===== src/rtl/ctrl_fsm.sv =====
`default_nettype none
// ============================================================================
// Module   : ctrl_fsm
// Brief    : Multi-cycle RV32I main control FSM. Each instruction is
//            sequenced through FETCH, DECODE, EXEC, optional MEM and WB.
//            The FSM drives the PC enable and next-PC select, IR load, ALU
//            operand and op selects, data-memory strobes and register-file
//            write. It also keeps a count of retired instructions.
//            All strobes are combinational from the state and the inputs,
//            and are forced low while reset is high.
// Config   : CTRL_ILLEGAL_HALT_EN - when defined, an unlisted opcode halts
//            the machine (HALT, illegal=1) until reset. When undefined, an
//            unlisted opcode retires as a NOP.
// Revision : 1.0 - initial release
// ============================================================================
module ctrl_fsm #(
  parameter logic [2:0] RESET_STATE = 3'd0
) (
  input  logic        clk,
  input  logic        reset,
  input  logic [6:0]  opcode,
  input  logic [2:0]  func3,
  input  logic [6:0]  func7,
  input  logic [4:0]  rd,
  input  logic        branch_taken,
  input  logic        imem_ready,
  input  logic        dmem_ready,
  output logic        imem_req,
  output logic        ir_en,
  output logic        pc_en,
  output logic        pcjump,
  output logic        alu_a_sel,
  output logic        alu_b_sel,
  output logic [3:0]  alu_op,
  output logic        dmem_req,
  output logic        dmem_we,
  output logic        reg_we,
  output logic [1:0]  wb_sel,
  output logic [2:0]  state,
  output logic [31:0] instret,
  output logic        illegal
);

  typedef enum logic [2:0] {
    S_FETCH  = 3'd0,
    S_DECODE = 3'd1,
    S_EXEC   = 3'd2,
    S_MEM    = 3'd3,
    S_WB     = 3'd4,
    S_HALT   = 3'd5
  } state_t;

  localparam logic [6:0] OPC_OP     = 7'b0110011;
  localparam logic [6:0] OPC_IMM    = 7'b0010011;
  localparam logic [6:0] OPC_LUI    = 7'b0110111;
  localparam logic [6:0] OPC_AUIPC  = 7'b0010111;
  localparam logic [6:0] OPC_JAL    = 7'b1101111;
  localparam logic [6:0] OPC_JALR   = 7'b1100111;
  localparam logic [6:0] OPC_LOAD   = 7'b0000011;
  localparam logic [6:0] OPC_STORE  = 7'b0100011;
  localparam logic [6:0] OPC_BRANCH = 7'b1100011;
  localparam logic [6:0] OPC_FENCE  = 7'b0001111;
  localparam logic [6:0] OPC_SYSTEM = 7'b1110011;

  state_t      r_state;
  logic [31:0] r_instret;

  logic w_is_op, w_is_imm, w_is_lui, w_is_auipc, w_is_jal, w_is_jalr;
  logic w_is_load, w_is_store, w_is_branch, w_is_nop;
  logic w_to_wb, w_known;
  logic w_unused;

  assign w_is_op     = (opcode == OPC_OP);
  assign w_is_imm    = (opcode == OPC_IMM);
  assign w_is_lui    = (opcode == OPC_LUI);
  assign w_is_auipc  = (opcode == OPC_AUIPC);
  assign w_is_jal    = (opcode == OPC_JAL);
  assign w_is_jalr   = (opcode == OPC_JALR);
  assign w_is_load   = (opcode == OPC_LOAD);
  assign w_is_store  = (opcode == OPC_STORE);
  assign w_is_branch = (opcode == OPC_BRANCH);
  assign w_is_nop    = (opcode == OPC_FENCE) || (opcode == OPC_SYSTEM);

  // Instructions that finish with a register writeback
  assign w_to_wb = w_is_op | w_is_imm | w_is_lui | w_is_auipc | w_is_jal | w_is_jalr;
  assign w_known = w_to_wb | w_is_load | w_is_store | w_is_branch | w_is_nop;

  // Only func7[5] (the alt bit) affects control
  assign w_unused = &{1'b0, func7[6], func7[4:0]};

  // Strobes and ALU selects decoded from the current state and the inputs
  always_comb begin
    imem_req  = 1'b0;
    ir_en     = 1'b0;
    pc_en     = 1'b0;
    pcjump    = 1'b0;
    dmem_req  = 1'b0;
    dmem_we   = 1'b0;
    reg_we    = 1'b0;
    wb_sel    = 2'b00;
    alu_a_sel = 1'b0;
    alu_b_sel = 1'b0;
    alu_op    = 4'b0000;

    // ALU selects stay valid from EXEC through WB, so the ALU result seen
    // by MEM addressing and WB (including the jump target) remains stable.
    if (r_state == S_EXEC || r_state == S_MEM || r_state == S_WB) begin
      if (w_is_op) begin
        alu_op = {func7[5], func3};
      end else if (w_is_imm) begin
        alu_b_sel = 1'b1;
        alu_op    = {(func3 == 3'b101) & func7[5], func3};
      end else if (w_is_auipc | w_is_jal | w_is_branch) begin
        alu_a_sel = 1'b1;
        alu_b_sel = 1'b1;
      end else if (w_is_jalr | w_is_load | w_is_store) begin
        alu_b_sel = 1'b1;
      end
    end

    case (r_state)
      S_FETCH: begin
        imem_req = 1'b1;
        ir_en    = imem_ready;
      end
      S_EXEC: begin
        if (w_is_branch) begin
          pc_en  = 1'b1;
          pcjump = branch_taken;
        end else if (w_is_nop) begin
          pc_en = 1'b1;
        end
`ifndef CTRL_ILLEGAL_HALT_EN
        else if (!w_known) begin
          pc_en = 1'b1;
        end
`endif
      end
      S_MEM: begin
        dmem_req = 1'b1;
        dmem_we  = w_is_store;
        pc_en    = w_is_store & dmem_ready;
      end
      S_WB: begin
        reg_we = (rd != 5'd0);
        pc_en  = 1'b1;
        pcjump = w_is_jal | w_is_jalr;
        if (w_is_jal | w_is_jalr) wb_sel = 2'b10;
        else if (w_is_load)       wb_sel = 2'b01;
        else if (w_is_lui)        wb_sel = 2'b11;
      end
      default: ;
    endcase

    if (reset) begin
      imem_req  = 1'b0;
      ir_en     = 1'b0;
      pc_en     = 1'b0;
      pcjump    = 1'b0;
      dmem_req  = 1'b0;
      dmem_we   = 1'b0;
      reg_we    = 1'b0;
      wb_sel    = 2'b00;
      alu_a_sel = 1'b0;
      alu_b_sel = 1'b0;
      alu_op    = 4'b0000;
    end
  end

  // State sequencing and retired-instruction counting
  always_ff @(posedge clk) begin
    if (reset) begin
      r_state   <= state_t'(RESET_STATE);
      r_instret <= 32'd0;
    end else begin
      if (pc_en) r_instret <= r_instret + 32'd1;
      case (r_state)
        S_FETCH:  if (imem_ready) r_state <= S_DECODE;
        S_DECODE: r_state <= S_EXEC;
        S_EXEC: begin
          if (w_is_load | w_is_store) r_state <= S_MEM;
          else if (w_to_wb)          r_state <= S_WB;
`ifdef CTRL_ILLEGAL_HALT_EN
          else if (!w_known)         r_state <= S_HALT;
`endif
          else                       r_state <= S_FETCH;
        end
        S_MEM:    if (dmem_ready) r_state <= w_is_store ? S_FETCH : S_WB;
        S_WB:     r_state <= S_FETCH;
        S_HALT:   r_state <= S_HALT;
        default:  r_state <= S_FETCH;
      endcase
    end
  end

  assign state   = r_state;
  assign instret = r_instret;

`ifdef CTRL_ILLEGAL_HALT_EN
  assign illegal = (r_state == S_HALT) && !reset;
`else
  assign illegal = 1'b0;
`endif

endmodule
`default_nettype wire


===== config.mk =====
export PLATFORM = ihp-sg13g2
export DESIGN_NAME = ctrl_fsm
export DESIGN_NICKNAME = d
export VERILOG_FILES = /design/src/rtl/ctrl_fsm.sv
export SDC_FILE = /design/constraint.sdc
export NUM_CORES = 1
export LEC_CHECK = 0
export ABC_AREA = 0
export BUFFER_PORTS_ARGS = -buffer_cell sg13g2_buf_2
export CAP_MARGIN = 20
export CORE_MARGIN = 35
export CORE_UTILIZATION = 48
export CTS_CLUSTER_SIZE = 4
export DETAILED_ROUTE_END_ITERATION = 12
export HOLD_SLACK_MARGIN = 0.15
export PLACE_DENSITY = 0.77
export SYNTH_ARGS = -nofsm -noshare
export SYNTH_HDL_FRONTEND = slang
export SYNTH_SLANG_ARGS = --single-unit

===== constraint.sdc =====
create_clock -name clk -period 1.4 [get_ports clk]
set_input_delay 0.14 -clock clk [delete_from_list [all_inputs] [get_ports clk]]
set_output_delay 0.14 -clock clk [all_outputs]
set_load 0.03 [all_outputs]

== Yosys cells after proc, flatten, opt, wreduce, memory -nomap -nowiden ==
Cells that the tools add are included.

* Register bits: 35
* Input bits: 27
* Output and inout bits: 51
* Logic and storage cells: 89

* Add/sub/neg operators: 1
* Eq/ne operators: 19
* Muxes and demuxes: 44
* Bitwise logic cells: 17
* Reductions and logical operators: 6

{| class="wikitable"
|+ Operators with widths
! cell !! number
|-
| adder 32 x 1 -> 32 bit, second input constant || 1
|-
| equality test 7 bit, second input constant || 4
|-
| two-way mux 1 bit || 27
|-
| equality test 7 x 6 -> 1 bit, second input constant || 3
|-
| two-way mux 4 bit || 4
|-
| two-way mux 3 bit || 5
|-
| bitwise OR 1 bit || 15
|-
| case mux 3 bit (5 select lines) || 1
|-
| equality test 7 x 5 -> 1 bit, second input constant || 2
|-
| two-way mux 2 bit || 5
|-
| equality test 3 bit, second input constant || 3
|-
| equality test 7 x 2 -> 1 bit, second input constant || 1
|-
| equality test 7 x 4 -> 1 bit, second input constant || 1
|-
| equality test 3 x 2 -> 1 bit, second input constant || 2
|-
| nonzero test 5 bit || 1
|-
| != test 2 bit, second input constant || 2
|-
| equality test 3 x 1 -> 1 bit, second input constant || 1
|-
| logical NOT 3 bit || 1
|-
| logical OR 1 bit || 3
|-
| case mux 1 bit (3 select lines) || 1
|-
| bitwise AND 1 bit || 2
|-
| case mux 1 bit (2 select lines) || 1
|-
| AND reduction 2 bit || 1
|}

== Depth between registers and ports, before layout ==
Gate-level depths: netlist (run 1).

* Depth after elaboration: 15
* Mapped depth: 9

== Worst setup path after synthesis (run 1) ==
Ideal clock, no wire load.

* Path type: reg-to-reg
* Start: register r_instret[0] (netlist: instret[0])
* End: register r_instret[31] (netlist: instret[31])
* Library setup time: 0.122 ns
* Arrival: 1.484 ns
* Required time: 1.278 ns
* Path slack: -0.206 ns
* Stages on the path, launching flop included: 7
* Cell sequence: dfrbpq_1 nand4_1 nor4_2 and3_1 o21ai_1 nor4_2 mux2_1

* Cells in the longest elaborated chain, start to end: 1

{| class="wikitable"
|+ Ends and longest elaborated chain
! item !! line !! RTL
|-
| start, declared || 66 || <nowiki>logic [31:0] r_instret;</nowiki>
|-
| start signal, assigned || 176 || <nowiki>if (pc_en) r_instret <= r_instret + 32'd1;</nowiki>
|-
| adder 32 x 1 -> 32 bit || 176 ||
|}

Every way passes these cells.
A chain may end at the register's enable or synchronous reset.

== Worst setup path in the final report (run 1) ==
* Start: register r_state[2] (netlist: state[2])
* End: output alu_op[3]

* Cells in the longest elaborated chain, start to end: 5
* Elaborated cells between the ends (all ways): 7
* Those cells by class: eq/ne: 3; mux: 2; reduce/logical: 2

{| class="wikitable"
|+ Ends and longest elaborated chain
! item !! line !! RTL
|-
| start, declared || 65 || <nowiki>state_t r_state;</nowiki>
|-
| start signal, assigned || 173 || <nowiki>r_state <= state_t'(RESET_STATE);</nowiki>
|-
| start signal, assigned || 188 || <nowiki>S_MEM: if (dmem_ready) r_state <= w_is_store ? S_FETCH : S_WB;</nowiki>
|-
| equality test 3 x 2 -> 1 bit || 107 || <nowiki>if (r_state == S_EXEC || r_state == S_MEM || r_state == S_WB) begin</nowiki>
|-
| logical OR 1 bit || 107 ||
|-
| logical OR 1 bit * || 107 ||
|-
| two-way mux 4 bit * || 107 ||
|-
| two-way mux 4 bit * || 155 || <nowiki>if (reset) begin</nowiki>
|-
| end, declared || 34 || <nowiki>output logic [3:0] alu_op,</nowiki>
|}

Mark *: on every way between the ends. The rest lies on a longest branch, timed or not.

==> flow_metrics.tcl, run 1 <==
set metrics [dict create \
    outcome "finished with violations" \
    violations "negative setup slack" \
    wl_per_cell_um 23.72 \
    synth.area.top_cells "dfrbpq_1, nor2_1, o21ai_1" \
    rsz0062_at_grt "yes" \
    path_class "flop to primary output" \
    path_max_fanout 4 \
    report.final.slew_viol_count 0 \
    synth_common_cells "nor2_1, dfrbpq_1, o21ai_1, a21oi_1" \
    area_delta_synth_final_pct 38.01 \
    cts.sinks 35 \
    synth_top_area_share_pct 41.34 \
    vias_per_cell 5.378 \
    drv_fanout 0 \
    p_per_area_mw_per_mm2 350.9 \
    drive_above_1_share_pct 26.89 \
    period_share_pct 100.5 \
    internal_power_mw 1.671 \
    synth-main-ff-cell "dfrbpq_1" \
    ys_types 35 \
    power.leakage_nw 177.0 \
    netlist_area_mm2 0.004148 \
    period_minus_slack_ns 1.407 \
    maxSlewHeadroom_pct 91.69 \
    yosysTopAreaCell "dfrbpq_1" \
    worst_pin_slew_ns 0.2084 \
    dpl_worst_slack_ns -0.009792 \
    io_pins 78 \
    comb_power_share_pct 7.2 \
    cts_tree "built" \
    slowest_delay_ns 0.19 \
    die_area_mm2 0.02655 \
    yosys_warnings 1 \
    maxCapViolations 0 \
    crit_slowest_cell "dfrbpq_1" \
    die_y_um 163.0 \
    grt_pass1_vias 2244 \
    grt_pass1_wl_mm 15.13 \
    clk_latency_ns 0.23 \
    crit_path_end_kind "primary output" \
    grt_overflow_total 0 \
    required_ns 1.26 \
    sw_frac_of_total_pct 16.82 \
    worstPathCellList "buf_2 > nand2b_1 > o21ai_1 > nand3b_1 > nor4_2 > and3_1 > buf_8" \
    antenna_left 0 \
    root_buffer "buf_4" \
    synth_most_common_cell "nor2_1" \
    grt_max_degree 9 \
    grt_usage_pct 5.185 \
    nWellTaps 0 \
    skew_ns 0.009135 \
    max_freq_ghz 0.7105 \
    routed_wl_mm 10.67 \
    syn-instance-count 281 \
    startpoint_type "flop" \
    cts.clk_slew.worst_paths_ns 0.04 \
    initial_utilization_pct 51.50 \
    ir_worst_vdd_uv 3572 \
    drtIter0Drc 137 \
    place_hpwl_mm 8.380 \
    io_buffer_count 70 \
    hold_class "primary input to flop" \
    holdWs_ns 0.1711 \
    synth_seq_area_share_pct 41.34 \
    final_core_util_pct 71.07 \
    fin_nets 472 \
    fin_ws_ns -0.007496 \
    ys_ff_latch 35 \
    p_sw_mw 0.3379 \
    clockBufferDepth 2 \
    coreArea_mm2 0.008054 \
    reg2reg_slack_ns 0.02 \
    power.share.clock_pct 25.1 \
    die_x_um 163.0 \
    antenna_found_initial 0 \
    hold_viol_final 0 \
    numCtsBuffers 9 \
    row_count 23 \
    gp_congestion 0.5076 \
    firstDrtPassIters 4 \
    drc_errors 0 \
    num_antenna_cells 0 \
    htree_levels 3 \
    seqPwrFrac_pct 67.7 \
    vias 2420 \
    setup_viol 1 \
    avgSynthCellArea_um2 14.76 \
    critPathArrivalTime_ns 1.27 \
]
## critical path, delay by kind of cell (launching register included)
kind	cells	cell delay, ns
buffers and inverters	2	0.17
DFF	1	0.19
and+or+nand+nor	4	0.58
AOI/OAI and AO/OA	1	0.11
## worst paths after layout
kind / depth (start not counted) / startpoint / end
max: 7 / state[2] / alu_op[3]
min: 3 / dmem_ready / state[1]
max reg2reg: 8 / instret[3] / instret[31]
min reg2reg: 2 / instret[13] / instret[13]
## kinds of logic (layout without fill, tap and decap cells)
kind of cell | count (synthesis) | in the layout | share of synthesized area [%]
simple gates | 145 | 145 | 33.82
mux | 9 | 9 | 3.937
xor+xnor | 10 | 10 | 3.500
flops | 35 | 35 | 41.34
other cells | 2 | 36 | 0.3500
buf+inv | 28 | 163 | 5.293
compound gates | 52 | 52 | 11.77
## timing repair
item,in CTS,in global routing
hold buffers,0,0
setup endpoints to repair,7,30
pin swaps,7,13
setup buffers,9,12
gates resized for setup,11,19
cloned,0,0
## layer usage
layer	vias to the layer above	global-route usage [%]	wire (µm)
Metal2	1060	13.98	6281
Metal4	0	0	341
Metal3	60	7.460	4050
Metal5	-	0	0
Metal1	1300	-	-
## layout make-up
type | instances | area (µm²)
sequential | 35 | 1725
multi-input combinational | 216 | 2264
tie | 36 | 261.3
clock buffer | 11 | 145.2
clock inverter | 5 | 27.22
fill | 400 | 2330
timing repair buffer | 134 | 1230
inverter | 13 | 70.76
## flip-flops by register name (all words and copies together) (netlist names)
register  cells
instret      32
state         3
## power groups by stage
stage	combinational, mW	clock (mW)	sequential (mW)
6_report	0.144	0.504	1.36
2_1_floorplan	0.0801	0	1.38
3_3_place_gp	0.131	0	1.38
3_5_place_dp	0.135	0	1.38
5_1_grt	0.158	0.560	1.36
4_1_cts	0.138	0.518	1.36
## cells in the final DEF, fill, tap and decap left out, drive strengths merged
| master | count |
|---|---|
| xor2 | 5 |
| xnor2 | 5 |
| nor3 | 5 |
| buf | 145 |
| nand2b | 4 |
| nor4 | 11 |
| nand2 | 15 |
| nor2 | 41 |
| tielo | 1 |
| or3 | 13 |
| a22oi | 2 |
| inv | 18 |
| a21o | 2 |
| mux2 | 9 |
| or2 | 3 |
| o21ai | 27 |
| and4 | 1 |
| and2 | 6 |
| nor2b | 11 |
| nand3 | 15 |
| tiehi | 35 |
| nand3b | 4 |
| and3 | 5 |
| a21oi | 21 |
| dfrbpq | 35 |
| or4 | 1 |
| nand4 | 10 |
## per-stage QoR
stage / cells / instance area (µm²) / setup TNS (ns) / power (mW)
5_1_grt: 450 / 5724 / -1.175 / 2.077
3_5_place_dp: 415 / 5247 / -0.01786 / 1.512
6_report: 450 / 5724 / -0.007496 / 2.009
2_1_floorplan: 315 / 4420 / -0.1728 / 1.462
4_1_cts: 440 / 5565 / -0.03699 / 2.016
3_3_place_gp: 415 / 5247 / 0 / 1.508
(Power assumes the default switching activity.)
==> run 2, diff against run 1 <==
==> config.mk (replaced) <==
export PLATFORM = ihp-sg13g2
export DESIGN_NAME = ctrl_fsm
export DESIGN_NICKNAME = d
export VERILOG_FILES = /design/src/rtl/ctrl_fsm.sv
export SDC_FILE = /design/constraint.sdc
export NUM_CORES = 1
export LEC_CHECK = 0
export ABC_AREA = 1
export BUFFER_PORTS_ARGS = -buffer_cell sg13g2_buf_2
export CAP_MARGIN = 20
export CORE_MARGIN = 35
export CORE_UTILIZATION = 47
export CTS_CLUSTER_SIZE = 4
export DETAILED_ROUTE_END_ITERATION = 12
export HOLD_SLACK_MARGIN = 0.15
export PLACE_DENSITY = 0.78
export SYNTH_ARGS = -nofsm -noshare
export SYNTH_HDL_FRONTEND = slang
export SYNTH_SLANG_ARGS = --single-unit
==> run 2 against run 1 <==
The flow still finishes with violations (negative setup slack). Final area grew 1.9%. Clock skew fell by 0.0011 ns. Critical path type is now flop to flop. Sequential power hardly changed. Critical path depth is 8 higher. Synthesized area fell by 8.9%. Final cell count grew 9.8%.
==> flow_metrics.tcl, run 2 <==
set metrics [dict create \
    drtIter0Drc 188 \
    worstPathCellList "inv_2 > nor2_2 > nand2_2 > a21oi_2 > nand3_1 > nand2_2 > nand2_2 > nor4_2 > nand2_2 > nor2b_2 > nand2_2 > nor2_2 > buf_2 > buf_1 > nor3_2" \
    period_share_pct 115.2 \
    ys_types 29 \
    critPathArrivalTime_ns 1.72 \
    synth_top_area_share_pct 45.39 \
    die_y_um 159.7 \
    firstDrtPassIters 4 \
    required_ns 1.51 \
    violations "negative setup slack" \
    yosysTopAreaCell "dfrbpq_1" \
    clk_latency_ns 0.23 \
    power.leakage_nw 133.1 \
    min_to "state[0]" \
    rr_startpoint "state[1]" \
    drc_errors 0 \
    fin_setup_tns_ns -2.454 \
    grt_overflow_total 0 \
    setup_viol 17 \
    crit_slowest_cell "dfrbpq_2" \
    gp_congestion 0.5065 \
    worst_pin_slew_ns 0.2585 \
    rsz0062_at_grt "yes" \
    crit_top_cell "nand2_2" \
    min_path_cells 4 \
    skew_ns 0.008037 \
    synth.area.top_cells "dfrbpq_1, nor3_1, nor2_1" \
    period_minus_slack_ns 1.613 \
    sw_frac_of_total_pct 19.47 \
    numCtsBuffers 9 \
    p_sw_mw 0.4186 \
    clockBufferDepth 2 \
    vias 2478 \
    r2r_end "instret[8]" \
    largest_register_ffs 32 \
    die_x_um 159.7 \
    yosys_warnings 1 \
    maxCapViolations 0 \
    nWellTaps 0 \
    path_max_fanout 4 \
    syn-instance-count 276 \
    ys_ff_latch 35 \
    hold_class "primary input to flop" \
    crit_path_end_kind "flop" \
    die_area_mm2 0.02549 \
    coreArea_mm2 0.007425 \
    holdWs_ns 0.1952 \
    grt_pass1_wl_mm 16.11 \
    num_antenna_cells 0 \
    reg2reg_slack_ns -0.21 \
    synth_most_common_cell "inv_1" \
    path_class "flop to flop" \
    wl_per_cell_um 22.59 \
    mostFrequentLayoutCell "buf_1" \
    startpoint_type "flop" \
    synth_seq_area_share_pct 45.39 \
    grt_max_degree 9 \
    drv_fanout 0 \
    maxSlewHeadroom_pct 89.69 \
    reg2reg_depth 15 \
    routed_wl_mm 11.16 \
    ir_worst_vdd_uv 4890 \
    grt_usage_pct 5.609 \
    power.share.clock_pct 24.2 \
    comb_power_share_pct 11.6 \
    slowest_delay_ns 0.19 \
    min-delay-start "dmem_ready" \
    synth-main-ff-cell "dfrbpq_1" \
    grt_pass1_vias 2385 \
    fin_ws_ns -0.2134 \
    cts_tree "built" \
    io_buffer_count 70 \
    critical_path.top_delay_family "simple AND/OR/NAND/NOR gates" \
    root_buffer "buf_4" \
    max_freq_ghz 0.6198 \
    antenna_found_initial 0 \
    avgSynthCellArea_um2 13.69 \
    synth_common_cells "inv_1, nor3_1, nor2_1, dfrbpq_1, nand2_1" \
    final_core_util_pct 78.59 \
    initial_utilization_pct 50.88 \
    p_per_area_mw_per_mm2 368.5 \
    row_count 22 \
    drive_above_1_share_pct 36.64 \
    cts.clk_slew.worst_paths_ns 0.04 \
    htree_levels 3 \
    fin_nets 516 \
    internal_power_mw 1.731 \
    cts.sinks 35 \
    seqPwrFrac_pct 64.2 \
    io_pins 78 \
    report.final.slew_viol_count 0 \
    hold_viol_final 0 \
    area_delta_synth_final_pct 54.47 \
    netlist_area_mm2 0.003778 \
    final_cell_mix "buf_1, buf_2, inv_1" \
    outcome "finished with violations" \
    vias_per_cell 5.016 \
    crit_buf_inv 3 \
    place_hpwl_mm 8.685 \
    antenna_left 0 \
]
run 2: power by group through the flow:
stage / registers (mW) / clock network [mW] / logic, mW
2_1_floorplan: 1.41 / 0 / 0.102
3_3_place_gp: 1.39 / 0 / 0.209
3_5_place_dp: 1.39 / 0 / 0.215
4_1_cts: 1.38 / 0.529 / 0.230
5_1_grt: 1.38 / 0.565 / 0.273
6_report: 1.38 / 0.521 / 0.250
run 2: worst max-delay path by stage:
| stage | cells after the start | endpoint | from |
|---|---|---|---|
| after CTS | 15 | instret[10] | state[1] |
| after global placement | 15 | instret[31] | opcode[2] |
| after global routing | 13 | instret[21] | instret[2] |
| after detailed placement | 15 | instret[20] | opcode[2] |
| final | 15 | instret[8] | state[1] |
| after floorplan | 15 | instret[23] | state[1] |
run 2: stage by stage:
| step | total power [mW] | area [µm²] | setup WS, ns | cells |
|---|---|---|---|---|
| detailed placement | 1.610 | 5256 | -0.2257 | 457 |
| finish | 2.150 | 5835 | -0.2134 | 494 |
| CTS | 2.137 | 5712 | -0.1276 | 497 |
| global route | 2.219 | 5835 | -0.3201 | 494 |
| floorplan | 1.513 | 4062 | -0.1360 | 310 |
| global placement | 1.603 | 5256 | -0.1067 | 457 |
run 2: layer usage:
layer   track usage [%]  share of wire, %  wire (µm)  vias up
Metal2            16.03                60       6693     1079
Metal1                -                 -          -     1326
Metal4                0               4.0        451        0
Metal5                0                 0          0        -
Metal3            7.364                36       4014       73
run 2: cells by family after synthesis:
kind of cell,Yosys count,share of synthesized area [%]
AND/OR/NAND/NOR,159,38.90
other,2,0.3842
flip-flops,35,45.39
XOR/XNOR,1,0.3842
AO/OA/AOI/OAI,28,7.012
buffers and inverters,51,7.925
run 2: tightest hold or removal path, cell delays in order:
cell,delay (ns)
buf_2,0.06
nor2_1,0.06
nor2_1,0.07
a21oi_1,0.07
run 2: cell type report:
type                       instances  area, µm²
tie                               36      261.3
multi-input combinational        188       1925
timing repair buffer             173       1466
clock buffer                      11      145.2
clock inverter                     5      27.22
sequential                        35       1731
inverter                          46      279.4
fill                             346       1589
run 2: repair_timing:
action	CTS	global route
gates resized for setup	20	40
setup buffers	23	18
hold endpoints to repair	4	0
endpoints found under the setup margin	17	34
hold buffers	2	0
pin swaps	12	18
==> run 3, diff against run 2 <==
--- a/config.mk
+++ b/config.mk
@@ -8,8 +8,10 @@
 export ABC_AREA = 1
 export BUFFER_PORTS_ARGS = -buffer_cell sg13g2_buf_2
 export CAP_MARGIN = 20
+export CELL_PAD_IN_SITES_DETAIL_PLACEMENT = 0
+export CELL_PAD_IN_SITES_GLOBAL_PLACEMENT = 1
 export CORE_MARGIN = 35
-export CORE_UTILIZATION = 47
+export CORE_UTILIZATION = 35
 export CTS_CLUSTER_SIZE = 4
 export DETAILED_ROUTE_END_ITERATION = 12
 export HOLD_SLACK_MARGIN = 0.15
==> run 3 against run 2 <==
The run still ends with negative setup slack unresolved. Clock power fell by 0.8%. Core utilization fell by 23 points. Via count fell by 8.3%. Register-to-register slack improved by 0.097 ns. Worst setup slack improved by 0.097 ns. Combinational power fell by 4%. Count of clock-buffer cells in the layout did not move. Routed wire length fell by 9.5%. Sequential power barely moved. Final area fell by 2.1%. Clock skew fell by 0.0021 ns. Critical endpoint is now instret[23]. Largest power group unchanged.
==> flow_metrics.tcl, run 3 (synthesis gave the netlist of run 2 again) <==
set metrics [dict create \
    io_pins 78 \
    num_antenna_cells 0 \
    die_area_mm2 0.03024 \
    die_y_um 173.9 \
    cts.sinks 35 \
    violations "negative setup slack" \
    hold_viol_final 0 \
    grt_usage_pct 4.507 \
    grt_max_degree 9 \
    mostFrequentLayoutCell "buf_1" \
    report.final.slew_viol_count 0 \
    cts.clk_slew.worst_paths_ns 0.04 \
    drive_above_1_share_pct 34.23 \
    coreArea_mm2 0.01019 \
    antenna_left 0 \
    clockBufferDepth 2 \
    outcome "finished with violations" \
    p_per_area_mw_per_mm2 373.6 \
    htree_levels 3 \
    die_x_um 173.9 \
    fin_ws_ns -0.1161 \
    period_share_pct 108.3 \
    min-delay-start "imem_ready" \
    grt_overflow_total 0 \
    required_ns 1.50 \
    ir_worst_vdd_uv 4364 \
    place_hpwl_mm 8.525 \
    path_max_fanout 4 \
    initial_utilization_pct 37.07 \
    power.total_mw 2.135 \
    place_inst 454 \
    setup_viol 11 \
    startpoint_type "flop" \
    io_buffer_count 70 \
    fin_cells 485 \
    root_buffer "buf_4" \
    crit_path_start "state[1]" \
    numCtsBuffers 9 \
    critPathArrivalTime_ns 1.61 \
    antenna_found_initial 0 \
    hold_class "primary input to flop" \
    skew_ns 0.005893 \
    wl_per_cell_um 20.83 \
    drv_fanout 0 \
    rsz0062_at_grt "yes" \
    drc_errors 0 \
    gp_congestion 0.5468 \
    fin_nets 507 \
    vias 2272 \
    firstDrtPassIters 4 \
    rr_startpoint "state[1]" \
    clk_latency_ns 0.23 \
    routed_wl_mm 10.10 \
    row_count 26 \
    max_freq_ghz 0.6596 \
    worst_pin_slew_ns 0.2112 \
    nWellTaps 0 \
    drtIter0Drc 83 \
    maxSlewHeadroom_pct 91.58 \
    largest_register_ffs 32 \
    grt_pass1_vias 2394 \
    crit_path_end_kind "flop" \
    final_cell_mix "buf_1, buf_2, inv_1" \
    hold_buffers 0 \
    vias_per_cell 4.685 \
    cts_tree "built" \
    maxCapViolations 0 \
    area_delta_synth_final_pct 51.30 \
    period_minus_slack_ns 1.516 \
    grt_pass1_wl_mm 15.42 \
    power.leakage_nw 296.3 \
    path_class "flop to flop" \
]
run 3: final cells by class:
class                           count  area, µm²
Multi-Input combinational cell    188       1905
Timing Repair Buffer              164       1374
Tie cell                           36      261.3
Clock inverter                      5      27.22
Sequential cell                    35       1727
Inverter                           46      275.8
Clock buffer                       11      145.2
Fill cell                         639       4474
run 3: final timing paths:
check             slack, ns          end  cells after the start
setup / recovery      -0.12  instret[23]                     15
hold / removal         0.17     state[0]                      3
setup reg to reg      -0.12  instret[23]                     15
hold reg to reg        0.30  instret[27]                      2
run 3: routing by layer:
layer   vias to the layer above  global-route usage (%)  wire length (µm)
Metal5                        -                       0                13
Metal4                        3                       0                66
Metal3                       17                   7.230              4536
Metal2                      942                   11.20              5488
Metal1                     1310                       -                 -
run 3: repair_timing:
| item | CTS | global route |
|---|---|---|
| setup buffers | 16 | 8 |
| pin swaps | 5 | 11 |
| endpoints found under the setup margin | 20 | 27 |
| gates resized for setup | 14 | 26 |
run 3: critical path, cell delays in order, from the launching register on:
cell	delay [ns]
dfrbpq_2	0.19
inv_2	0.03
nor2_2	0.08
nand2_2	0.07
a21oi_2	0.06
nand3_1	0.10
nand2_2	0.06
nand2_2	0.08
buf_2	0.10
inv_4	0.03
nand4_1	0.12
buf_2	0.12
nor3_2	0.10
buf_1	0.10
a21oi_2	0.06
nor3_2	0.08
run 3: through the flow:
step | TNS, ns | util (%) | hold slack (ns) | area, µm² | worst slack, ns
6_report | -0.7446 | 56.09 | 0.1707 | 5715 | -0.1161
5_1_grt | -2.825 | 56.09 | 0.1743 | 5715 | -0.2441
4_1_cts | -0.8204 | 54.84 | 0.1669 | 5588 | -0.09851
3_5_place_dp | -1.868 | 51.42 | 0.2938 | 5240 | -0.1894
3_3_place_gp | -1.044 | 51.42 | 0.2934 | 5240 | -0.1299
2_1_floorplan | -0.9184 | - | 0.2928 | 4062 | -0.1360
run 3: where the power goes:
part           total, mW  switching [mW]  internal [mW]
clock network      0.517           0.255          0.262
logic              0.240           0.145         0.0949
registers           1.38         0.00610           1.37
total               2.14           0.406           1.73
